This run uses the ASAP7 PDK with modified .lib files. The gates' delay, capacitance and power values were changed, so the results differ from those of the original ASAP7. The other PDK files (.lef, .gds, wire RC) are unchanged.

==> src/rtl/alu_entry_pkg.sv <==
// Shared types and constants for the calculator entry sequencer.
// ALU_ENTRY_BKSP_EN adds a backspace event to the decode set.
package alu_entry_pkg;

    typedef enum logic [1:0] {
        StEnterA = 2'd0,
        StEnterB = 2'd1,
        StExec   = 2'd2,
        StShow   = 2'd3
    } state_t;

    typedef enum logic [1:0] {
        OpAdd = 2'd0,
        OpSub = 2'd1,
        OpAnd = 2'd2,
        OpOr  = 2'd3
    } op_t;

    // One winning button event per cycle, after priority resolution.
    typedef enum logic [2:0] {
        EvNone,
        EvClear,
        EvEnter,
        EvOp,
        EvBksp,
        EvDigit
    } event_t;

    localparam int unsigned DEC_BASE    = 10;
    localparam int unsigned MAX_OPERAND = 9999;

    localparam logic [1:0] DispA      = 2'd0;
    localparam logic [1:0] DispB      = 2'd1;
    localparam logic [1:0] DispResult = 2'd2;

    // Lowest set operator bit wins.
    function automatic op_t op_decode(input logic [3:0] press);
        op_t op;
        op = OpAdd;
        for (int i = 3; i >= 0; i--) begin
            if (press[i]) op = op_t'(2'(i));
        end
        return op;
    endfunction

    // Highest set digit bit wins.
    function automatic logic [3:0] digit_decode(input logic [9:0] press);
        logic [3:0] d;
        d = '0;
        for (int i = 0; i < 10; i++) begin
            if (press[i]) d = 4'(i);
        end
        return d;
    endfunction

endpackage

==> src/rtl/digit_accum.sv <==
// Decimal operand accumulator: value/count register with clear, load and push-digit.
// ALU_ENTRY_BKSP_EN adds a pop (divide by ten) input.
module digit_accum
    import alu_entry_pkg::*;
#(
    parameter int unsigned MAX_DIGITS = 4,
    parameter int unsigned DATA_W     = 14,
    parameter int unsigned CNT_W      = 3
) (
    input  logic              clk,
    input  logic              rst,
    input  logic              clr,
    input  logic              load,
    input  logic [DATA_W-1:0] load_val,
    input  logic [CNT_W-1:0]  load_cnt,
    input  logic              push,
    input  logic [3:0]        digit,
`ifdef ALU_ENTRY_BKSP_EN
    input  logic              pop,
`endif
    output logic [DATA_W-1:0] value
);

    logic [CNT_W-1:0] count;

    always_ff @(posedge clk) begin
        if (rst || clr) begin
            value <= '0;
            count <= '0;
        end else if (load) begin
            value <= load_val;
            count <= load_cnt;
`ifdef ALU_ENTRY_BKSP_EN
        end else if (pop) begin
            if (count != '0) begin
                value <= value / DATA_W'(DEC_BASE);
                count <= count - CNT_W'(1);
            end
`endif
        end else if (push && (count < CNT_W'(MAX_DIGITS))) begin
            // value < 10^(MAX_DIGITS-1) here, so the truncation never loses bits.
            value <= DATA_W'(({4'd0, value} * (DATA_W + 4)'(DEC_BASE)) + (DATA_W + 4)'(digit));
            count <= count + CNT_W'(1);
        end
    end

endmodule

==> src/rtl/alu_entry_ctrl.sv <==
// Pushbutton calculator front end: collects A, op, B and runs one req/ack ALU transaction.
// Define ALU_ENTRY_BKSP_EN to add the pb_bksp backspace button.
module alu_entry_ctrl
    import alu_entry_pkg::*;
#(
    parameter int unsigned MAX_DIGITS = 4,
    parameter int unsigned DATA_W     = 14,
    parameter int unsigned RES_W      = 16
) (
    input  logic              clk,
    input  logic              rst,
    input  logic [9:0]        pb_digit,
    input  logic [3:0]        pb_op,
    input  logic              pb_enter,
    input  logic              pb_clear,
`ifdef ALU_ENTRY_BKSP_EN
    input  logic              pb_bksp,
`endif
    output logic              alu_req,
    input  logic              alu_ack,
    output logic [DATA_W-1:0] alu_a,
    output logic [DATA_W-1:0] alu_b,
    output logic [1:0]        alu_op,
    input  logic [RES_W-1:0]  alu_result,
    input  logic              alu_err,
    output logic [RES_W-1:0]  disp_value,
    output logic [1:0]        disp_sel,
    output logic              busy,
    output logic              error
);

    localparam int unsigned CNT_W = $clog2(MAX_DIGITS + 1);

    state_t             state_q, state_d;
    op_t                op_q, op_d;
    logic [RES_W-1:0]   result_q, result_d;
    logic               error_q, error_d;

    logic [9:0]         pb_digit_q;
    logic [3:0]         pb_op_q;
    logic               pb_enter_q, pb_clear_q;
    logic [9:0]         digit_press;
    logic [3:0]         op_press;
    logic               enter_press, clear_press;
`ifdef ALU_ENTRY_BKSP_EN
    logic               pb_bksp_q, bksp_press;
    logic               a_pop, b_pop;
`endif

    event_t             ev;
    logic [3:0]         digit_sel;
    logic               a_clr, a_load, a_push, b_clr, b_push;
    logic [DATA_W-1:0]  a_load_val, a_value, b_value;
    logic [CNT_W-1:0]   a_load_cnt;

    assign digit_press = pb_digit & ~pb_digit_q;
    assign op_press    = pb_op & ~pb_op_q;
    assign enter_press = pb_enter & ~pb_enter_q;
    assign clear_press = pb_clear & ~pb_clear_q;
`ifdef ALU_ENTRY_BKSP_EN
    assign bksp_press  = pb_bksp & ~pb_bksp_q;
`endif
    assign digit_sel   = digit_decode(digit_press);

    always_comb begin
        ev = EvNone;
        if (clear_press)       ev = EvClear;
        else if (enter_press)  ev = EvEnter;
        else if (|op_press)    ev = EvOp;
`ifdef ALU_ENTRY_BKSP_EN
        else if (bksp_press)   ev = EvBksp;
`endif
        else if (|digit_press) ev = EvDigit;
    end

    always_comb begin
        state_d    = state_q;
        op_d       = op_q;
        result_d   = result_q;
        error_d    = error_q;
        a_clr      = 1'b0;
        a_load     = 1'b0;
        a_push     = 1'b0;
        a_load_val = '0;
        a_load_cnt = '0;
        b_clr      = 1'b0;
        b_push     = 1'b0;
`ifdef ALU_ENTRY_BKSP_EN
        a_pop      = 1'b0;
        b_pop      = 1'b0;
`endif
        if (ev == EvClear) begin
            state_d  = StEnterA;
            op_d     = OpAdd;
            result_d = '0;
            error_d  = 1'b0;
            a_clr    = 1'b1;
            b_clr    = 1'b1;
        end else begin
            unique case (state_q)
                StEnterA: begin
                    case (ev)
                        EvOp: begin
                            op_d    = op_decode(op_press);
                            state_d = StEnterB;
                        end
                        EvDigit: a_push = 1'b1;
`ifdef ALU_ENTRY_BKSP_EN
                        EvBksp:  a_pop  = 1'b1;
`endif
                        default: ;
                    endcase
                end
                StEnterB: begin
                    case (ev)
                        EvEnter: state_d = StExec;
                        EvOp:    op_d    = op_decode(op_press);
                        EvDigit: b_push  = 1'b1;
`ifdef ALU_ENTRY_BKSP_EN
                        EvBksp:  b_pop   = 1'b1;
`endif
                        default: ;
                    endcase
                end
                StExec: begin
                    if (alu_ack) begin
                        result_d = alu_result;
                        error_d  = alu_err;
                        state_d  = StShow;
                    end
                end
                StShow: begin
                    if (ev == EvDigit) begin
                        a_load     = 1'b1;
                        a_load_val = DATA_W'(digit_sel);
                        a_load_cnt = CNT_W'(1);
                        b_clr      = 1'b1;
                        op_d       = OpAdd;
                        error_d    = 1'b0;
                        state_d    = StEnterA;
                    end else if (ev == EvOp && !error_q &&
                                 result_q <= RES_W'(MAX_OPERAND)) begin
                        // Chain: previous result becomes a full-width operand A.
                        a_load     = 1'b1;
                        a_load_val = result_q[DATA_W-1:0];
                        a_load_cnt = CNT_W'(MAX_DIGITS);
                        b_clr      = 1'b1;
                        op_d       = op_decode(op_press);
                        state_d    = StEnterB;
                    end
                end
                default: state_d = StEnterA;
            endcase
        end
    end

    always_ff @(posedge clk) begin
        if (rst) begin
            state_q    <= StEnterA;
            op_q       <= OpAdd;
            result_q   <= '0;
            error_q    <= 1'b0;
            pb_digit_q <= '0;
            pb_op_q    <= '0;
            pb_enter_q <= 1'b0;
            pb_clear_q <= 1'b0;
`ifdef ALU_ENTRY_BKSP_EN
            pb_bksp_q  <= 1'b0;
`endif
        end else begin
            state_q    <= state_d;
            op_q       <= op_d;
            result_q   <= result_d;
            error_q    <= error_d;
            pb_digit_q <= pb_digit;
            pb_op_q    <= pb_op;
            pb_enter_q <= pb_enter;
            pb_clear_q <= pb_clear;
`ifdef ALU_ENTRY_BKSP_EN
            pb_bksp_q  <= pb_bksp;
`endif
        end
    end

    digit_accum #(
        .MAX_DIGITS (MAX_DIGITS),
        .DATA_W     (DATA_W),
        .CNT_W      (CNT_W)
    ) u_accum_a (
        .clk      (clk),
        .rst      (rst),
        .clr      (a_clr),
        .load     (a_load),
        .load_val (a_load_val),
        .load_cnt (a_load_cnt),
        .push     (a_push),
        .digit    (digit_sel),
`ifdef ALU_ENTRY_BKSP_EN
        .pop      (a_pop),
`endif
        .value    (a_value)
    );

    digit_accum #(
        .MAX_DIGITS (MAX_DIGITS),
        .DATA_W     (DATA_W),
        .CNT_W      (CNT_W)
    ) u_accum_b (
        .clk      (clk),
        .rst      (rst),
        .clr      (b_clr),
        .load     (1'b0),
        .load_val ('0),
        .load_cnt ('0),
        .push     (b_push),
        .digit    (digit_sel),
`ifdef ALU_ENTRY_BKSP_EN
        .pop      (b_pop),
`endif
        .value    (b_value)
    );

    assign alu_req = (state_q == StExec);
    assign busy    = (state_q == StExec);
    assign alu_a   = a_value;
    assign alu_b   = b_value;
    assign alu_op  = op_q;
    assign error   = error_q;

    always_comb begin
        disp_sel   = DispA;
        disp_value = RES_W'(a_value);
        unique case (state_q)
            StEnterA: begin
                disp_sel   = DispA;
                disp_value = RES_W'(a_value);
            end
            StEnterB, StExec: begin
                disp_sel   = DispB;
                disp_value = RES_W'(b_value);
            end
            StShow: begin
                disp_sel   = DispResult;
                disp_value = result_q;
            end
            default: ;
        endcase
    end

endmodule

==> config.mk <==
export PLATFORM = asap7
export DESIGN_NAME = alu_entry_ctrl
export DESIGN_NICKNAME = d
export VERILOG_FILES = /design/src/rtl/alu_entry_pkg.sv /design/src/rtl/digit_accum.sv /design/src/rtl/alu_entry_ctrl.sv
export SDC_FILE = /design/constraint.sdc
export NUM_CORES = 1
export LEC_CHECK = 0
export BC_NLDM_LIB_FILES = /design/modified/asap7sc7p5t_AO_RVT_FF_nldm_211120.lib /design/modified/asap7sc7p5t_INVBUF_RVT_FF_nldm_220122.lib /design/modified/asap7sc7p5t_OA_RVT_FF_nldm_211120.lib /design/modified/asap7sc7p5t_SIMPLE_RVT_FF_nldm_211120.lib /design/modified/asap7sc7p5t_SEQ_RVT_FF_nldm_220123.lib
export BUFFER_PORTS_ARGS = -buffer_cell BUFx2_ASAP7_75t_R
export CORE_AREA = 1 1 18.5 18.7
export CORNER = BC
export DETAILED_ROUTE_END_ITERATION = 16
export DIE_AREA = 0 0 19.5 19.7
export GPL_ROUTABILITY_DRIVEN = 1
export GPL_TIMING_DRIVEN = 0
export PLACE_DENSITY = 0.49
export SLEW_MARGIN = 30
export SYNTH_ARGS = -nofsm -noshare
export SYNTH_HDL_FRONTEND = slang
export SYNTH_SLANG_ARGS = --single-unit
==> constraint.sdc <==
# times in ps, capacitances in fF
create_clock -name clk -period 313 [get_ports clk]
set_input_delay 78.25 -clock clk [delete_from_list [all_inputs] [get_ports clk]]
set_output_delay 78.25 -clock clk [all_outputs]
set_load 3 [all_outputs]
==> asap7_excerpts/config.mk <==
# From asap7/config.mk (excerpt)
# A value set with ?= is a default, which the design's own settings replace.
export DONT_USE_CELLS          = *x1p*_ASAP7* *xp*_ASAP7*
export DONT_USE_CELLS          += SDF* ICG*
export PLACE_DENSITY ?= 0.60
export MIN_ROUTING_LAYER       ?= M2
export MIN_CLK_ROUTING_LAYER   ?= M4
export MAX_ROUTING_LAYER       ?= M7
==> asap7_excerpts/tech.lef <==
# From asap7/lef/asap7_tech_1x_201209.lef (excerpt)
LAYER M2
  TYPE ROUTING ;
  DIRECTION HORIZONTAL ;
  WIDTH 0.018 ;
  PITCH 0.045 0.036 ;
END M2
LAYER M3
  TYPE ROUTING ;
  DIRECTION VERTICAL ;
  PITCH 0.036 ;
  WIDTH 0.018 ;
END M3
LAYER M4
  TYPE ROUTING ;
  DIRECTION HORIZONTAL ;
  PITCH 0.048 ;
  WIDTH 0.024 ;
END M4
LAYER M5
  TYPE ROUTING ;
  DIRECTION VERTICAL ;
  PITCH 0.048 ;
  WIDTH 0.024 ;
END M5
LAYER M6
  TYPE ROUTING ;
  DIRECTION HORIZONTAL ;
  PITCH 0.064 ;
  WIDTH 0.032 ;
END M6
LAYER M7
  TYPE ROUTING ;
  DIRECTION VERTICAL ;
  PITCH 0.064 ;
  WIDTH 0.032 ;
  TYPE ROUTING ;
  DIRECTION VERTICAL ;
END M7
# From asap7/lef/asap7sc7p5t_28_R_1x_220121a.lef (excerpt)
SITE asap7sc7p5t
  CLASS CORE ;
  SIZE 0.054 BY 0.270 ;
END asap7sc7p5t
==> asap7_excerpts/setRC.tcl <==
# From asap7/setRC.tcl (excerpt)
# kohm/um and fF/um, for estimates until the routed wires are extracted.
set_layer_rc -layer M2 -resistance 4.62311E-02 -capacitance 1.84542E-01
set_layer_rc -layer M3 -resistance 3.63251E-02 -capacitance 1.53955E-01
set_layer_rc -layer M4 -resistance 2.03083E-02 -capacitance 1.89434E-01
set_layer_rc -layer M5 -resistance 1.93005E-02 -capacitance 1.71593E-01
set_layer_rc -layer M6 -resistance 1.18619E-02 -capacitance 1.76146E-01
set_layer_rc -layer M7 -resistance 1.25311E-02 -capacitance 1.47030E-01
set_wire_rc -signal -resistance 3.23151E-02 -capacitance 1.73323E-01
set_wire_rc -clock -resistance 5.13971E-02 -capacitance 1.44549E-01
==> asap7_excerpts/modified/cells.lib <==
/* Modified .lib (not the original ASAP7 values) */
/* Excerpt of the modified library that the flow read. Cells: for some kinds of gate, the type with
   the most instances after synthesis (run 1). Some cells of the worst setup path after layout (run
   1) are included. Delay tables are given for some arcs of that path, cut to the rows and columns
   near its slews and loads. The other tables are samples, cut to their first index points. All
   files have the units and conditions of the first. Other cells, attributes and tables are omitted.
   */
/* /design/modified/asap7sc7p5t_AO_RVT_FF_nldm_211120.lib (modified) */
library (asap7sc7p5t_AO_RVT_FF_nldm_211120) {
  delay_model : table_lookup;
  capacitive_load_unit (1,ff);
  leakage_power_unit : "1pW";
  time_unit : "1ps";
  voltage_unit : "1V";
  nom_voltage : 0.77;
  lu_table_template (delay_template_7x7_x1) {
    variable_1 : input_net_transition;
    variable_2 : total_output_net_capacitance;
  }
  cell (AO21x1_ASAP7_75t_R) {
    area : 0.08748;
    leakage_power () {
      value : 55.7703;
    }
    pin (Y) {
      direction : output;
      function : "(A1 * A2) + (B)";
      timing () {
        related_pin : "A1";
        timing_sense : positive_unate;
        timing_type : combinational;
        cell_fall (delay_template_7x7_x1) {
          index_1 ("20, 40");
          index_2 ("0.72, 1.44");
          values ( \
            "13.2244, 14.7868", \
            "16.2124, 17.8099" \
          );
        }
      }
      timing () {
        related_pin : "A2";
        timing_sense : positive_unate;
        timing_type : combinational;
        cell_fall (delay_template_7x7_x1) {
          index_1 ("5, 10, 20");
          index_2 ("1.44, 2.88");
          values ( \
            "11.1407, 13.8204", \
            "12.1105, 14.7817", \
            "13.9753, 16.6692" \
          );
        }
      }
    }
    pin (A1) {
      direction : input;
      capacitance : 0.694409;
      rise_capacitance : 0.694409;
      fall_capacitance : 0.684989;
    }
    pin (A2) {
      direction : input;
      capacitance : 0.710274;
      rise_capacitance : 0.710274;
      fall_capacitance : 0.710081;
    }
    pin (B) {
      direction : input;
      capacitance : 0.710599;
      rise_capacitance : 0.702036;
      fall_capacitance : 0.710599;
    }
  }
}
/* /design/modified/asap7sc7p5t_INVBUF_RVT_FF_nldm_220122.lib (modified) */
library (asap7sc7p5t_INVBUF_RVT_FF_nldm_211120) {
  lu_table_template (delay_template_7x7_x1) {
    variable_1 : input_net_transition;
    variable_2 : total_output_net_capacitance;
  }
  power_lut_template (power_template_7x7_x1) {
    variable_1 : input_transition_time;
    variable_2 : total_output_net_capacitance;
  }
  cell (BUFx2_ASAP7_75t_R) {
    area : 0.0729;
    leakage_power () {
      value : 39.1404;
    }
    pin (Y) {
      direction : output;
      function : "A";
      timing () {
        related_pin : "A";
        timing_sense : positive_unate;
        timing_type : combinational;
        cell_fall (delay_template_7x7_x1) {
          index_1 ("5, 10, 20, 40, 80");
          index_2 ("2.88, 5.76, 11.52");
          values ( \
            "16.8539, 20.9747, 28.472", \
            "18.6247, 22.7138, 30.2089", \
            "22.0098, 26.1018, 33.5513", \
            "27.2844, 31.5159, 39.0633", \
            "34.6333, 38.9814, 46.7378" \
          );
        }
      }
      internal_power () {
        related_pin : "A";
        rise_power (power_template_7x7_x1) {
          index_1 ("5, 10");
          index_2 ("1.44, 2.88, 5.76");
          values ( \
            "0.301911, 0.315689, 0.330313", \
            "0.292874, 0.304871, 0.318793" \
          );
        }
      }
    }
    pin (A) {
      direction : input;
      capacitance : 0.496256;
      rise_capacitance : 0.496256;
      fall_capacitance : 0.495967;
    }
  }
  cell (INVx1_ASAP7_75t_R) {
    area : 0.04374;
    leakage_power () {
      value : 14.6773;
    }
    pin (Y) {
      direction : output;
      function : "!A";
      timing () {
        related_pin : "A";
        timing_sense : negative_unate;
        timing_type : combinational;
        cell_rise (delay_template_7x7_x1) {
          index_1 ("5, 10");
          index_2 ("0.72, 1.44");
          values ( \
            "3.96401, 5.47127", \
            "5.09206, 6.75476" \
          );
        }
      }
    }
    pin (A) {
      direction : input;
      capacitance : 0.663205;
      rise_capacitance : 0.663168;
      fall_capacitance : 0.663205;
    }
  }
}
/* /design/modified/asap7sc7p5t_OA_RVT_FF_nldm_211120.lib (modified) */
library (asap7sc7p5t_OA_RVT_FF_nldm_211120) {
  lu_table_template (delay_template_7x7_x1) {
    variable_1 : input_net_transition;
    variable_2 : total_output_net_capacitance;
  }
  power_lut_template (power_template_7x7_x1) {
    variable_1 : input_transition_time;
    variable_2 : total_output_net_capacitance;
  }
  cell (OA211x2_ASAP7_75t_R) {
    area : 0.11664;
    leakage_power () {
      value : 57.1324;
    }
    pin (Y) {
      direction : output;
      function : "(A1 * B * C) + (A2 * B * C)";
      timing () {
        related_pin : "A1";
        timing_sense : positive_unate;
        timing_type : combinational;
        cell_rise (delay_template_7x7_x1) {
          index_1 ("5, 10");
          index_2 ("1.44, 2.88");
          values ( \
            "15.4872, 17.7948", \
            "16.623, 18.854" \
          );
        }
      }
      internal_power () {
        related_pin : "C";
        when : "(!A1 * A2 * B)";
        rise_power (power_template_7x7_x1) {
          index_1 ("5, 10");
          index_2 ("1.44, 2.88, 5.76");
          values ( \
            "0.261221, 0.26805, 0.27856", \
            "0.258798, 0.265396, 0.275997" \
          );
        }
      }
    }
    pin (A1) {
      direction : input;
      capacitance : 0.470814;
      rise_capacitance : 0.466876;
      fall_capacitance : 0.470814;
    }
    pin (A2) {
      direction : input;
      capacitance : 0.496265;
      rise_capacitance : 0.495958;
      fall_capacitance : 0.496265;
    }
    pin (B) {
      direction : input;
      capacitance : 0.380205;
      rise_capacitance : 0.380205;
      fall_capacitance : 0.374353;
    }
    pin (C) {
      direction : input;
      capacitance : 0.389117;
      rise_capacitance : 0.389117;
      fall_capacitance : 0.382054;
    }
  }
}
/* /design/modified/asap7sc7p5t_SIMPLE_RVT_FF_nldm_211120.lib (modified) */
library (asap7sc7p5t_SIMPLE_RVT_FF_nldm_250407) {
  lu_table_template (delay_template_7x7) {
    variable_1 : input_net_transition;
    variable_2 : total_output_net_capacitance;
  }
  cell (AND2x2_ASAP7_75t_R) {
    area : 0.08748;
    cell_leakage_power : 53.9198;
    leakage_power () {
      value : 53.9198;
    }
    pin (Y) {
      direction : output;
      function : "(A * B)";
      timing () {
        related_pin : "A";
        timing_sense : positive_unate;
        timing_type : combinational;
        cell_rise (delay_template_7x7) {
          index_1 ("5, 10");
          index_2 ("1.44, 2.88");
          values ( \
            "11.4346, 13.3926", \
            "12.1979, 14.154" \
          );
        }
      }
    }
    pin (A) {
      direction : input;
      capacitance : 0.497664;
      rise_capacitance : 0.497664;
      fall_capacitance : 0.487728;
    }
    pin (B) {
      direction : input;
      capacitance : 0.50777;
      rise_capacitance : 0.507002;
      fall_capacitance : 0.50777;
    }
  }
  cell (MAJx2_ASAP7_75t_R) {
    area : 0.13122;
    cell_leakage_power : 56.9247;
    leakage_power () {
      value : 56.9247;
    }
    pin (Y) {
      direction : output;
      function : "(A * B) + (A * C) + (B * C)";
      timing () {
        related_pin : "A";
        timing_sense : positive_unate;
        timing_type : combinational;
        cell_rise (delay_template_7x7) {
          index_1 ("5, 10, 20");
          index_2 ("1.44, 2.88");
          values ( \
            "15.4061, 17.7897", \
            "16.7451, 19.125", \
            "19.3938, 21.7666" \
          );
        }
      }
    }
    pin (A) {
      direction : input;
      capacitance : 0.640286;
      rise_capacitance : 0.640286;
      fall_capacitance : 0.63999;
    }
    pin (B) {
      direction : input;
      capacitance : 1.21318;
      rise_capacitance : 1.20246;
      fall_capacitance : 1.21318;
    }
    pin (C) {
      direction : input;
      capacitance : 1.04475;
      rise_capacitance : 1.04227;
      fall_capacitance : 1.04475;
    }
  }
  cell (NAND2x1_ASAP7_75t_R) {
    area : 0.08748;
    cell_leakage_power : 26.2882;
    leakage_power () {
      value : 26.2882;
    }
    pin (Y) {
      direction : output;
      function : "(!A) + (!B)";
      timing () {
        related_pin : "A";
        timing_sense : negative_unate;
        timing_type : combinational;
        cell_rise (delay_template_7x7) {
          index_1 ("5, 10, 20");
          index_2 ("0.72, 1.44, 2.88");
          values ( \
            "7.057, 8.87905, 12.4209", \
            "8.54852, 10.3815, 13.9474", \
            "11.1878, 13.3687, 17.0752" \
          );
        }
      }
    }
    pin (A) {
      direction : input;
      capacitance : 1.02503;
      rise_capacitance : 1.02503;
      fall_capacitance : 0.993044;
    }
    pin (B) {
      direction : input;
      capacitance : 1.02652;
      rise_capacitance : 1.02499;
      fall_capacitance : 1.02652;
    }
  }
  cell (NOR2x1_ASAP7_75t_R) {
    area : 0.08748;
    cell_leakage_power : 17.4317;
    leakage_power () {
      value : 17.4317;
    }
    pin (Y) {
      direction : output;
      function : "(!A * !B)";
      timing () {
        related_pin : "A";
        timing_sense : negative_unate;
        timing_type : combinational;
        cell_rise (delay_template_7x7) {
          index_1 ("5, 10, 20");
          index_2 ("0.72, 1.44, 2.88");
          values ( \
            "3.91273, 5.00209, 7.13275", \
            "4.61554, 5.73967, 7.88099", \
            "5.52098, 6.86126, 9.24061" \
          );
        }
      }
    }
    pin (A) {
      direction : input;
      capacitance : 0.91513;
      rise_capacitance : 0.88431;
      fall_capacitance : 0.91513;
    }
    pin (B) {
      direction : input;
      capacitance : 0.92752;
      rise_capacitance : 0.92752;
      fall_capacitance : 0.925873;
    }
  }
  cell (OR2x2_ASAP7_75t_R) {
    area : 0.08748;
    cell_leakage_power : 60.8754;
    leakage_power () {
      value : 60.8754;
    }
    pin (Y) {
      direction : output;
      function : "(A) + (B)";
      timing () {
        related_pin : "A";
        timing_sense : positive_unate;
        timing_type : combinational;
        cell_rise (delay_template_7x7) {
          index_1 ("5, 10");
          index_2 ("1.44, 2.88, 5.76");
          values ( \
            "8.99873, 10.4826, 13.0984", \
            "9.98197, 11.462, 14.0826" \
          );
        }
      }
    }
    pin (A) {
      direction : input;
      capacitance : 0.637272;
      rise_capacitance : 0.623277;
      fall_capacitance : 0.637272;
    }
    pin (B) {
      direction : input;
      capacitance : 0.634967;
      rise_capacitance : 0.634967;
      fall_capacitance : 0.634333;
    }
  }
  cell (XNOR2x2_ASAP7_75t_R) {
    area : 0.16038;
    cell_leakage_power : 91.0754;
    leakage_power () {
      value : 91.0754;
    }
    pin (Y) {
      direction : output;
      function : "(A * B) + (!A * !B)";
      timing () {
        related_pin : "A";
        timing_sense : non_unate;
        timing_type : combinational;
        cell_rise (delay_template_7x7) {
          index_1 ("5, 10");
          index_2 ("1.44, 2.88");
          values ( \
            "19.6985, 21.8526", \
            "20.7962, 22.9553" \
          );
        }
      }
    }
    pin (A) {
      direction : input;
      capacitance : 0.844147;
      rise_capacitance : 0.839147;
      fall_capacitance : 0.844147;
    }
    pin (B) {
      direction : input;
      capacitance : 0.791185;
      rise_capacitance : 0.791185;
      fall_capacitance : 0.716209;
    }
  }
}
/* /design/modified/asap7sc7p5t_SEQ_RVT_FF_nldm_220123.lib (modified) */
library (asap7sc7p5t_SEQ_RVT_FF_nldm_220123) {
  lu_table_template (delay_template_7x7) {
    variable_1 : input_net_transition;
    variable_2 : total_output_net_capacitance;
  }
  power_lut_template (passive_power_template_7x1) {
    variable_1 : input_transition_time;
  }
  cell (DFFHQNx1_ASAP7_75t_R) {
    area : 0.2916;
    leakage_power () {
      value : 76.856;
    }
    pin (QN) {
      direction : output;
      function : "IQN";
      timing () {
        related_pin : "CLK";
        timing_sense : non_unate;
        timing_type : rising_edge;
        cell_fall (delay_template_7x7) {
          index_1 ("20, 40");
          index_2 ("0.72, 1.44");
          values ( \
            "30.2626, 33.2275", \
            "33.5264, 36.4821" \
          );
        }
      }
    }
    pin (CLK) {
      direction : input;
      capacitance : 0.579431;
      rise_capacitance : 0.574368;
      fall_capacitance : 0.579431;
      internal_power () {
        when : "(!D * !QN)";
        fall_power (passive_power_template_7x1) {
          index_1 ("5, 10, 20");
          values ( \
            "0.678842, 0.673363, 0.668486" \
          );
        }
      }
    }
    pin (D) {
      direction : input;
      capacitance : 0.689698;
      rise_capacitance : 0.689698;
      fall_capacitance : 0.687374;
    }
    ff (IQN,IQNN) {
      clocked_on : "CLK";
      next_state : "!D";
    }
  }
}
(results with the modified .lib)
Use of the excerpt's cells after synthesis (run 1)
{"lib_cell": "BUFx2", "count": 81, "total_area_um2": 5.905}
{"lib_cell": "DFFHQNx1", "count": 71, "total_area_um2": 20.704}
{"lib_cell": "AO21x1", "count": 62, "total_area_um2": 5.424}
{"lib_cell": "INVx1", "count": 61, "total_area_um2": 2.668}
{"lib_cell": "OA211x2", "count": 58, "total_area_um2": 6.765}
{"lib_cell": "NAND2x1", "count": 49, "total_area_um2": 4.287}
{"lib_cell": "NOR2x1", "count": 49, "total_area_um2": 4.287}
{"lib_cell": "XNOR2x2", "count": 35, "total_area_um2": 5.613}
{"lib_cell": "AND2x2", "count": 31, "total_area_um2": 2.712}
{"lib_cell": "OR2x2", "count": 29, "total_area_um2": 2.537}
{"lib_cell": "MAJx2", "count": 8, "total_area_um2": 1.050}
{"lib_cell": "other types (33)", "count": 220, "total_area_um2": 28.023}
{"lib_cell": "all cells", "count": 754, "total_area_um2": 89.973}

Worst setup path after layout (run 1), arc by arc
Extracted parasitics: loads include the wires, and delays are computed at the effective capacitance, not at the whole load.
{"block": "layout_launch", "path_kind": "register to output", "launch_clock_arrival_ps": 52.8}
{"lib_cell": "DFFHQNx1", "arc": "CLK to QN", "edge_in_out": "rise to fall", "wire_delay_in_ps": 0.0, "in_slew_ps": 23.5, "load_fF": 0.51, "cell_delay_ps": 30.0}
{"lib_cell": "BUFx2", "arc": "A to Y", "edge_in_out": "fall to fall", "wire_delay_in_ps": 0.0, "in_slew_ps": 9.4, "load_fF": 6.70, "cell_delay_ps": 23.3}
{"lib_cell": "BUFx2", "arc": "A to Y", "edge_in_out": "fall to fall", "wire_delay_in_ps": 0.7, "in_slew_ps": 22.5, "load_fF": 10.86, "cell_delay_ps": 32.6}
{"lib_cell": "BUFx2", "arc": "A to Y", "edge_in_out": "fall to fall", "wire_delay_in_ps": 1.6, "in_slew_ps": 34.9, "load_fF": 9.37, "cell_delay_ps": 34.5}
{"lib_cell": "AO21x1", "arc": "A1 to Y", "edge_in_out": "fall to fall", "wire_delay_in_ps": 0.5, "in_slew_ps": 30.3, "load_fF": 0.85, "cell_delay_ps": 15.0}
{"lib_cell": "AO21x1", "arc": "A2 to Y", "edge_in_out": "fall to fall", "wire_delay_in_ps": 0.1, "in_slew_ps": 5.9, "load_fF": 1.49, "cell_delay_ps": 11.3}
{"lib_cell": "BUFx2", "arc": "A to Y", "edge_in_out": "fall to fall", "wire_delay_in_ps": 0.3, "in_slew_ps": 8.2, "load_fF": 3.13, "cell_delay_ps": 18.2}
{"block": "layout_capture", "t_arrival_ps": 221.2, "t_required_ps": 234.8, "path_slack_ps": 13.6}

(results with the modified .lib)
==> qor.txt, run 1 <==
OUTCOME
----------------------------------------------------------------------------
Outcome ....................................................... finished clean

GLOBAL ROUTING
----------------------------------------------------------------------------
Maximum number of pins on one net before global-route repair ..           14
Wire length of the first global-routing pass ..................      3440 um
Vias in the first global route ................................         6181
Global route overflow .........................................            0
Total track usage .............................................        7.22%

CELLS AND AREA
----------------------------------------------------------------------------
Most common cell after layout, fill and taps aside ............ BUFx2_ASAP7_75t_R
Post-synthesis to final-layout area growth ....................        13.2%
Top library cells by usage in the layout, fill and taps aside . 167 x BUFx2_ASAP7_75t_R, 71 x DFFHQNx1_ASAP7_75t_R, 62 x AO21x1_ASAP7_75t_R
Proportion of layout cells with a drive suffix above 1 ........        49.2%
Filler instances ..............................................         1576
Diode count ...................................................            0
Final #Nets ...................................................          894
Final non-filler cell total ...................................          986

SETUP PATH
----------------------------------------------------------------------------
Peak fanout along the critical path ...........................           10
Startpoint type of the worst setup path .......................    flip-flop
WP data arrival ...............................................       221 ps
Most frequent cell on the critical path ....................... BUFx2_ASAP7_75t_R
CP max stage cell ............................................. BUFx2_ASAP7_75t_R
Cell family with most CP delay ................................ buffers and inverters
Capturing element type of the critical path ...................  output port
Required arrival time at the worst endpoint ...................       235 ps
Largest incremental delay on the critical path ................        34 ps
Buf+Inv Stages, Crit Path .....................................            4
Ordered cell list for the critical path ....................... BUFx2 > BUFx2 > BUFx2 > AO21x1 > AO21x1 > BUFx2
FF-to-FF Start ................................................ u_accum_a.value[1]
Launching instance or port of the critical path ...............   state_q[0]
Crit Path Class ...............................................      reg2out

LOGIC SYNTHESIS
----------------------------------------------------------------------------
Number of unique standard cell types used by synthesis ........           44
Count of warnings emitted by yosys ............................            1
Mapped Cells ..................................................          754
Mean Syn Cell Area ............................................  0.119 sq um
Share of synthesized registers carrying an async set or reset .           0%
Cell area after synthesis .....................................   90.0 sq um
Total nets after synthesis ....................................          797
Sequential fraction of the synthesis area .....................        23.0%
Flip-flop and latch count after synthesis .....................           71
Top_reg_cell synth ............................................ DFFHQNx1_ASAP7_75t_R

DRT
----------------------------------------------------------------------------
Per-cell routed wire length ...................................      2.34 um
Via-per-instance ratio ........................................         7.03
Wire length the detailed router placed on M2 ..................      1060 um
DRC violation count after routing .............................            0
M4 wire length ................................................       174 um
M3 Routed Length ..............................................      1030 um
Detailed-route wire length ....................................      2300 um
Routed Antenna Nets ...........................................            0
DRC marker count from the first detailed-route iteration ......           99
First-pass detailed-route iteration total .....................            3
Via count of the routed design ................................         6934

MIN PATH
----------------------------------------------------------------------------
Critical hold path startpoint ................................. u_accum_a.count[2]
Worst hold path type ..........................................      reg2reg

PLACED DESIGN
----------------------------------------------------------------------------
Placer Congestion .............................................        0.570
Input/output buffers ..........................................           86
Placed Instances ..............................................          970
Placed wire-length estimate after detailed placement ..........      1830 um

STA
----------------------------------------------------------------------------
Hold Slack ....................................................      28.6 ps
Setup repair after global routing missed its margin ...........        false
Worst slew margin .............................................        78.1%
Transition at the pin with the smallest max-transition slack ..      70.1 ps
Setup Viol. Count Final .......................................            0
Total Neg Setup Slack .........................................         0 ps
Final clock skew ..............................................      4.47 ps
Hold Vio Cnt, Final ...........................................            0
Crit share post-route .........................................        95.7%
Peak Freq .....................................................     3340 MHz
Fin crit period ...............................................       299 ps
Final Max Tran Viols ..........................................            0

CTS
----------------------------------------------------------------------------
Root Driver ................................................... BUFx4_ASAP7_75t_R
# resized after CTS ...........................................            0
Number of levels in the clock H-tree ..........................            3
Clock tree from TritonCTS .....................................         done
Number of clock buffers inserted by TritonCTS .................            9
Latest clock arrival within the worst-skew pair ...............        54 ps
Number of sinks driven by the clock tree ......................           71
Clock-pin slew on the worst setup and hold paths ..............        24 ps
Clock tree buffer depth .......................................            2
Hold_buf cts ..................................................            0
Buffers inserted during post-CTS setup optimization ...........            0

FLOORPLAN
----------------------------------------------------------------------------
Starting density of the core ..................................        29.4%
Count of boundary I/O pins ....................................           87
Vert. Die Dim .................................................      19.7 um
Die area ......................................................    384 sq um
Total number of placement rows ................................           65
Core Box Area .................................................    306 sq um
Horiz. Die Dim ................................................      19.5 um

POWER AND IR DROP
----------------------------------------------------------------------------
Largest voltage drop on the vdd net ...........................    0.00255 V
Cell leakage power ............................................      39.3 nW
Power per cell area ........................................... 7810 nW/um^2

RUN
----------------------------------------------------------------------------
Number of max-cap violations ..................................            0

## metrics by stage
stage          setup WS [ps]  total power, mW  utilization [%]  area, sq um
2_1_floorplan           33.3            0.463                -         90.0
3_3_place_gp            18.0            0.502             32.7          100
3_5_place_dp            18.0            0.502             32.7          100
4_1_cts                 13.1            0.801             33.3          102
5_1_grt                 3.58            0.820             33.3          102
6_report                13.6            0.795             33.3          102
## cells by family after synthesis
logic type	after synthesis	synth area share, %
AOI/OAI and AO/OA	216	28.2
xor gates and xnor gates	68	12.2
adders and majority gates	15	2.75
buffers and inverters	160	11.5
DFF	71	23.0
and+or+nand+nor	224	22.3
## per-layer routing
metal | part of all wire, % | track usage (%) | vias up
M1 | - | - | 2717
M2 | 46 | 18.3 | 3873
M3 | 45 | 13.3 | 304
M4 | 7.6 | 2.50 | 40
M5 | 1.6 | 1.09 | 0
M6 | 0 | 0 | 0
M7 | 0 | 0 | -
## flip-flops by register name, indices dropped and copies added, names as in the netlist
name,flops
result_q,16
state_q,2
pb_clear_q,1
u_accum_a.count,3
u_accum_b.value,14
pb_enter_q,1
alu_op,2
u_accum_b.count,3
u_accum_a.value,14
pb_op_q,4
error,1
pb_digit_q,10
## layout make-up
class / count / area [sq um] / area share [%]
Timing Repair Buffer: 86 / 6.27 / 6.16
Clock buffer: 11 / 1.24 / 1.22
Multi-Input combinational cell: 523 / 58.9 / 57.9
Sequential cell: 71 / 20.7 / 20.3
Tap cell: 130 / 3.79 / 3.72
Inverter: 64 / 2.84 / 2.79
Buffer: 96 / 7.48 / 7.34
Clock inverter: 5 / 0.583 / 0.573
## worst paths after layout
kind	to	cells past startpoint	slack (ps)
min	u_accum_a.count[2]	1	29
max reg2reg	u_accum_a.value[10]	15	18
max	disp_value[6]	6	14
min reg2reg	u_accum_a.count[2]	1	29
## synthesized netlist by cell type (4+ instances only)
master / number / area share (%)
BUFx2_ASAP7_75t_R: 81 / 6.6
DFFHQNx1_ASAP7_75t_R: 71 / 23
AO21x1_ASAP7_75t_R: 62 / 6.0
INVx1_ASAP7_75t_R: 61 / 3.0
OA211x2_ASAP7_75t_R: 58 / 7.5
NAND2x1_ASAP7_75t_R: 49 / 4.8
NOR2x1_ASAP7_75t_R: 49 / 4.8
XNOR2x2_ASAP7_75t_R: 35 / 6.2
AND2x2_ASAP7_75t_R: 31 / 3.0
OR2x2_ASAP7_75t_R: 29 / 2.8
AND3x1_ASAP7_75t_R: 27 / 2.6
XOR2x2_ASAP7_75t_R: 26 / 4.6
OR3x1_ASAP7_75t_R: 24 / 2.3
OA21x2_ASAP7_75t_R: 18 / 2.0
AO22x1_ASAP7_75t_R: 12 / 1.8
AO32x1_ASAP7_75t_R: 10 / 1.3
OAI21x1_ASAP7_75t_R: 10 / 1.3
AO221x1_ASAP7_75t_R: 9 / 1.5
AOI21x1_ASAP7_75t_R: 9 / 1.2
BUFx3_ASAP7_75t_R: 9 / 0.88
MAJx2_ASAP7_75t_R: 8 / 1.2
FAx1_ASAP7_75t_R: 7 / 1.6
AOI22x1_ASAP7_75t_R: 6 / 0.97
XNOR2x1_ASAP7_75t_R: 6 / 1.2
AOI211x1_ASAP7_75t_R: 4 / 0.78
OA31x2_ASAP7_75t_R: 4 / 0.97
OR4x1_ASAP7_75t_R: 4 / 0.45
## report_power, final
group / leakage (nW) / internal (mW) / switching (mW)
Sequential: 5.93 / 0.323 / 0.00507
Clock: 0.660 / 0.148 / 0.159
Combinational: 32.7 / 0.0798 / 0.0806
Power figures use the tool's default switching activity.
==> run 2, diff against run 1 <==
CORE_AREA = 1 1 15.6 15.8   (was 1 1 18.5 18.7)
DIE_AREA = 0 0 16.6 16.8   (was 0 0 19.5 19.7)
PLACE_DENSITY = 0.64   (was 0.49)
(results with the modified .lib)
==> qor.txt, run 2 (same netlist as run 1, synthesis figures left out) <==
OUTCOME
----------------------------------------------------------------------------------
Outcome ............................................................. finished clean

CELLS AND AREA
----------------------------------------------------------------------------------
Register Area .......................................................   20.7 sq um   unchanged
Largest registers ................................................... result_q x16, u_accum_a.value x14, u_accum_b.value x14
Final #Nets .........................................................          894   unchanged
Top library cells by usage in the layout, fill and taps aside ....... 167 x BUFx2_ASAP7_75t_R, 71 x DFFHQNx1_ASAP7_75t_R, 62 x AO21x1_ASAP7_75t_R
Proportion of layout cells with a drive suffix above 1 ..............        49.2%   unchanged
Register with the most flip-flops ...................................     result_q
Post-synthesis to final-layout area growth ..........................        13.3%   about the same
Multi-input logic area ..............................................   58.9 sq um   unchanged
Flip-flop count of the largest register, all copies and words added .           16   unchanged
Diode count .........................................................            0   unchanged
Most common cell after layout, fill and taps aside .................. BUFx2_ASAP7_75t_R
Cell area after layout ..............................................    102 sq um   about the same
Filler instances ....................................................         1211   -23%

STA
----------------------------------------------------------------------------------
Final clock skew ....................................................      4.64 ps   +0.168 ps
Transition at the pin with the smallest max-transition slack ........      70.2 ps   +0.0867 ps
Setup repair after global routing missed its margin .................        false
Crit share post-route ...............................................        94.4%   -1.3 points
Fin crit period .....................................................       295 ps   -4.08 ps
Worst slew margin ...................................................        78.1%   about the same
Peak Freq ...........................................................     3390 MHz   +1.4%
Final Max Tran Viols ................................................            0   unchanged
Setup Viol. Count Final .............................................            0   unchanged
Hold Vio Cnt, Final .................................................            0   unchanged
Total Neg Setup Slack ...............................................         0 ps   unchanged

CTS
----------------------------------------------------------------------------------
Number of levels in the clock H-tree ................................            3   unchanged
Clock-pin slew on the worst setup and hold paths ....................        23 ps   about the same
Number of sinks driven by the clock tree ............................           71   unchanged
Hold_buf cts ........................................................            0   unchanged
Buffers inserted during post-CTS setup optimization .................            0   unchanged
Latest clock arrival within the worst-skew pair .....................        54 ps   about the same
Root Driver ......................................................... BUFx4_ASAP7_75t_R
Number of clock buffers inserted by TritonCTS .......................            9   unchanged
Clock tree buffer depth .............................................            2   unchanged
# resized after CTS .................................................            0   unchanged
Clock tree from TritonCTS ...........................................         done

GLOBAL ROUTING
----------------------------------------------------------------------------------
Wire length of the first global-routing pass ........................      3240 um   -5.8%
Total track usage ...................................................        9.08%   +1.9 points
Maximum number of pins on one net before global-route repair ........           14   unchanged
Global route overflow ...............................................            0   unchanged
Vias in the first global route ......................................         6249   +1.1%

SETUP PATH
----------------------------------------------------------------------------------
WP data arrival .....................................................       349 ps   +127 ps
Peak fanout along the critical path .................................            6   -4
Cell family with most CP delay ...................................... XOR/XNOR gates
Crit Path Class .....................................................      reg2reg
Largest incremental delay on the critical path ......................        39 ps   +5 ps
Most frequent cell on the critical path ............................. OR3x1_ASAP7_75t_R
Startpoint type of the worst setup path .............................    flip-flop
Required arrival time at the worst endpoint .........................       366 ps   +131 ps
Capturing element type of the critical path .........................    flip-flop
Ordered cell list for the critical path ............................. BUFx3 > XNOR2x2 > OR3x1 > INVx1 > FAx1 > NOR2x1 > OA21x2 > AO22x2 > XNOR2x2 > OR3x1 > OR3x1 > XOR2x1 > AO32x1 > OA211x2 > BUFx6f
Buf+Inv Stages, Crit Path ...........................................            3   -1
CP max stage cell ................................................... DFFHQNx1_ASAP7_75t_R

PLACED DESIGN
----------------------------------------------------------------------------------
Post-Place Cell Area ................................................   99.4 sq um   -0.64%
Placer Congestion ...................................................        0.587   +2.9%
Input/output buffers ................................................           86   unchanged
Placed wire-length estimate after detailed placement ................      1650 um   -10%

POWER AND IR DROP
----------------------------------------------------------------------------------
Combinational fraction of design power ..............................        18.4%   -1.8 points
Cell leakage power ..................................................      39.5 nW   +0.60%
Largest voltage drop on the vdd net .................................    0.00545 V   +110%
Switching share of power ............................................        27.7%   -3.0 points
Power per cell area ................................................. 8480 nW/um^2   +8.6%
Part of the power in the clock network ..............................        43.6%   +5.0 points
Switching power .....................................................     0.240 mW   -2.1%
Total internal power ................................................     0.624 mW   +13%
Sequential group share of total power ...............................        38.0%   -3.3 points

FLOORPLAN
----------------------------------------------------------------------------------
Core Box Area .......................................................    212 sq um   -31%
Horiz. Die Dim ......................................................      16.6 um   -15%
Die area ............................................................    279 sq um   -27%
Starting density of the core ........................................        42.5%   +13 points
Vert. Die Dim .......................................................      16.8 um   -15%
Count of boundary I/O pins ..........................................           87   unchanged
Total number of placement rows ......................................           54   -17%

DRT
----------------------------------------------------------------------------------
First-pass detailed-route iteration total ...........................            4   +1
M3 Routed Length ....................................................       937 um   -9.2%
M4 wire length ......................................................       188 um   +8.0%
Wire length the detailed router placed on M2 ........................       917 um   -13%
DRC violation count after routing ...................................            0   unchanged
Detailed-route wire length ..........................................      2090 um   -9.5%
Via count of the routed design ......................................         6910   -0.35%
Per-cell routed wire length .........................................      2.16 um   -7.4%
DRC marker count from the first detailed-route iteration ............          126   +27%
Routed Antenna Nets .................................................            0   unchanged
Via-per-instance ratio ..............................................         7.17   +1.9%

RUN
----------------------------------------------------------------------------------
Number of max-cap violations ........................................            0   unchanged

MIN PATH
----------------------------------------------------------------------------------
Worst hold path type ................................................      reg2reg

run 2: cell types whose count changed in the layout (fill, tap and decap cells not counted):
cell	previous run	this run
CKINVDCx6p67_ASAP7_75t_R	0	1
BUFx12_ASAP7_75t_R	1	0
INVx6_ASAP7_75t_R	5	1
BUFx24_ASAP7_75t_R	0	2
INVx5_ASAP7_75t_R	0	1
INVx3_ASAP7_75t_R	0	2
BUFx3_ASAP7_75t_R	10	9
run 2: layout make-up:
| type | instances | area share (%) |
|---|---|---|
| Tap cell | 108 | 3.09 |
| Sequential cell | 71 | 20.3 |
| Clock buffer | 11 | 1.76 |
| Buffer | 96 | 7.34 |
| Multi-Input combinational cell | 523 | 57.8 |
| Timing Repair Buffer | 86 | 6.15 |
| Clock inverter | 5 | 0.701 |
| Inverter | 64 | 2.79 |
run 2: power groups by stage:
stage / clock [mW] / combinational [mW] / sequential (mW)
3_5_place_dp: 0 / 0.159 / 0.341
4_1_cts: 0.383 / 0.159 / 0.328
6_report: 0.377 / 0.159 / 0.328
2_1_floorplan: 0 / 0.123 / 0.340
3_3_place_gp: 0 / 0.159 / 0.341
5_1_grt: 0.393 / 0.166 / 0.329
run 2: path summary, 6_finish.rpt:
| kind | end | slack (ps) | start | cells past startpoint |
|---|---|---|---|---|
| min | u_accum_a.count[2] | 29 | u_accum_a.count[2] | 1 |
| max reg2reg | u_accum_a.value[10] | 18 | u_accum_a.value[1] | 15 |
| max | u_accum_a.value[10] | 18 | u_accum_a.value[1] | 15 |
| min reg2reg | u_accum_a.count[2] | 29 | u_accum_a.count[2] | 1 |
run 2: routing by layer:
| metal | track usage, % | part of all wire, % | vias up |
|---|---|---|---|
| M7 | 0 | 0 | - |
| M6 | 0 | 0 | 0 |
| M5 | 1.95 | 2.0 | 0 |
| M4 | 2.59 | 9.0 | 40 |
| M3 | 16.7 | 45 | 350 |
| M2 | 23.1 | 44 | 3801 |
| M1 | - | - | 2719 |
run 2: through the flow:
| stage | instances | setup slack (ps) | util (%) | hold WS, ps | power, mW |
|---|---|---|---|---|---|
| global route | 964 | 6.55 | 48.1 | 29.6 | 0.887 |
| detailed placement | 948 | 18.6 | 46.9 | 28.1 | 0.500 |
| global placement | 948 | 18.2 | 46.9 | 27.7 | 0.499 |
| CTS | 964 | 16.9 | 48.1 | 28.4 | 0.870 |
| floorplan | 754 | 33.3 | - | 26.5 | 0.463 |
| finish | 964 | 17.7 | 48.1 | 28.5 | 0.864 |
==> run 3, diff against run 2 <==
CORE_AREA = 1 1 13.4 13.6   (was 1 1 15.6 15.8)
DIE_AREA = 0 0 14.4 14.6   (was 0 0 16.6 16.8)
PLACE_DENSITY = 0.83   (was 0.64)
(results with the modified .lib)
==> qor.txt, run 3 (same netlist as run 1, synthesis figures left out) <==
OUTCOME
----------------------------------------------------------------------------------
Outcome ............................................................. finished clean

CTS
----------------------------------------------------------------------------------
Hold_buf cts ........................................................            0   unchanged
# resized after CTS .................................................            0   unchanged
Number of clock buffers inserted by TritonCTS .......................            9   unchanged
Latest clock arrival within the worst-skew pair .....................        53 ps   about the same
Clock tree buffer depth .............................................            2   unchanged
Buffers inserted during post-CTS setup optimization .................            0   unchanged
Number of sinks driven by the clock tree ............................           71   unchanged
Clock-pin slew on the worst setup and hold paths ....................        23 ps   about the same
Root Driver ......................................................... BUFx4_ASAP7_75t_R
Number of levels in the clock H-tree ................................            3   unchanged
Clock tree from TritonCTS ...........................................         done

CELLS AND AREA
----------------------------------------------------------------------------------
Proportion of layout cells with a drive suffix above 1 ..............        49.2%   unchanged
Cell area after layout ..............................................    101 sq um   -0.92%
Most common cell after layout, fill and taps aside .................. BUFx2_ASAP7_75t_R
Post-synthesis to final-layout area growth ..........................        12.2%
Filler instances ....................................................          807   -33%
Multi-input logic area ..............................................   58.9 sq um   unchanged
Top library cells by usage in the layout, fill and taps aside ....... 167 x BUFx2_ASAP7_75t_R, 71 x DFFHQNx1_ASAP7_75t_R, 62 x AO21x1_ASAP7_75t_R
Largest registers ................................................... result_q x16, u_accum_a.value x14, u_accum_b.value x14
Register Area .......................................................   20.7 sq um   unchanged
Diode count .........................................................            0   unchanged
Final #Nets .........................................................          894   unchanged
Flip-flop count of the largest register, all copies and words added .           16   unchanged
Register with the most flip-flops ...................................     result_q

STA
----------------------------------------------------------------------------------
Hold Slack ..........................................................      28.9 ps   +0.336 ps
Final Max Tran Viols ................................................            0   unchanged
Transition at the pin with the smallest max-transition slack ........      72.6 ps   +2.44 ps
Fin crit period .....................................................       299 ps   +3.21 ps
Hold Vio Cnt, Final .................................................            0   unchanged
Worst slew margin ...................................................        77.3%   -0.76 points
Peak Freq ...........................................................     3350 MHz   -1.1%
Crit share post-route ...............................................        95.4%   +1.0 points
Setup Viol. Count Final .............................................            0   unchanged
Setup repair after global routing missed its margin .................        false
Final clock skew ....................................................      4.90 ps   +0.259 ps
Total Neg Setup Slack ...............................................         0 ps   unchanged

DRT
----------------------------------------------------------------------------------
Via-per-instance ratio ..............................................         7.48   +4.3%
M4 wire length ......................................................       266 um   +41%
Detailed-route wire length ..........................................      2000 um   -4.1%
DRC violation count after routing ...................................            0   unchanged
Per-cell routed wire length .........................................      2.11 um   -2.5%
Wire length the detailed router placed on M2 ........................       724 um   -21%
Via count of the routed design ......................................         7087   +2.6%
Routed Antenna Nets .................................................            0   unchanged
First-pass detailed-route iteration total ...........................            4   unchanged
M3 Routed Length ....................................................       970 um   +3.5%
DRC marker count from the first detailed-route iteration ............          176   +40%

FLOORPLAN
----------------------------------------------------------------------------------
Horiz. Die Dim ......................................................      14.4 um   -13%
Die area ............................................................    210 sq um   -25%
Total number of placement rows ......................................           46   -15%
Starting density of the core ........................................        58.6%   +16 points
Vert. Die Dim .......................................................      14.6 um   -13%
Count of boundary I/O pins ..........................................           87   unchanged
Core Box Area .......................................................    154 sq um   -27%

PLACED DESIGN
----------------------------------------------------------------------------------
Post-Place Cell Area ................................................   98.9 sq um   -0.47%
Input/output buffers ................................................           86   unchanged
Placer Congestion ...................................................        0.596   +1.6%
Placed wire-length estimate after detailed placement ................      1610 um   -2.4%

GLOBAL ROUTING
----------------------------------------------------------------------------------
Maximum number of pins on one net before global-route repair ........           14   unchanged
M4 track demand over resource .......................................        4.15%   +1.6 points
M3 global-route usage ...............................................        23.6%   +7.0 points
Wire length of the first global-routing pass ........................      3160 um   -2.7%
Total track usage ...................................................        11.6%   +2.5 points
Layer carrying the most global-route usage ..........................           M2
Vias in the first global route ......................................         6510   +4.2%
M2 Use GR ...........................................................        26.1%   +3.0 points
Global route overflow ...............................................            0   unchanged

SETUP PATH
----------------------------------------------------------------------------------
Required arrival time at the worst endpoint .........................       235 ps   -131 ps
Peak fanout along the critical path .................................           10   +4
Crit Path Class .....................................................      reg2out
Startpoint type of the worst setup path .............................    flip-flop
Capturing element type of the critical path .........................  output port
WP data arrival .....................................................       220 ps   -128 ps

POWER AND IR DROP
----------------------------------------------------------------------------------
Largest voltage drop on the vdd net .................................    0.00280 V   -49%
Cell leakage power ..................................................      39.2 nW   -0.86%
Power per cell area ................................................. 7530 nW/um^2   -11%

MIN PATH
----------------------------------------------------------------------------------
Worst hold path type ................................................      reg2reg

RUN
----------------------------------------------------------------------------------
Number of max-cap violations ........................................            0   unchanged

==> run 3: cell types whose count changed in the layout (fill, tap and decap cells not counted), sizes merged <==
cell     previous run  this run
CKINVDC             1         2
BUF               193       192
==> run 3: metal layers <==
layer  vias to the layer above  part of all wire [%]
M1                        2720                     -
M2                        3797                    36
M3                         521                    49
M4                          49                    13
M5                           0                   1.8
M6                           0                     0
M7                           -                     0
==> run 3: path summary, 6_finish.rpt <==
check	slack (ps)	start	cells after the start	to
setup reg to reg	15	u_accum_a.value[1]	15	u_accum_a.value[10]
hold / removal	29	u_accum_a.count[2]	1	u_accum_a.count[2]
hold reg to reg	29	u_accum_a.count[2]	1	u_accum_a.count[2]
setup / recovery	14	state_q[0]	6	disp_value[5]
==> run 3: stage by stage <==
stage	worst slack [ps]	std cells	utilization, %	total power [mW]
after CTS	15.1	948	65.7	0.762
after detailed placement	17.9	932	64.4	0.499
final	14.4	948	65.7	0.760
after global routing	5.23	948	65.7	0.778
after floorplan	33.3	754	-	0.463
after global placement	21.8	932	64.4	0.496
==> run 3: area by class of cell <==
class,count,share of cell area (%)
plain buffers,96,7.41
flip-flops and latches,71,20.5
repair buffers,86,6.21
inverters,64,2.82
multi-input cells,523,58.4
clock inverters,6,1.03
clock buffers,10,0.996
well taps,92,2.66
==> run 3: power breakdown <==
group	switching (mW)	internal, mW
Sequential	0.00514	0.323
Combinational	0.0792	0.0798
Clock	0.153	0.120
==> run 3: critical path: stages (launching register included) <==
cell	delay, ps
DFFHQNx1_ASAP7_75t_R	30
BUFx2_ASAP7_75t_R	24
BUFx2_ASAP7_75t_R	33
BUFx2_ASAP7_75t_R	33
AO21x1_ASAP7_75t_R	15
AO21x1_ASAP7_75t_R	11
BUFx2_ASAP7_75t_R	18
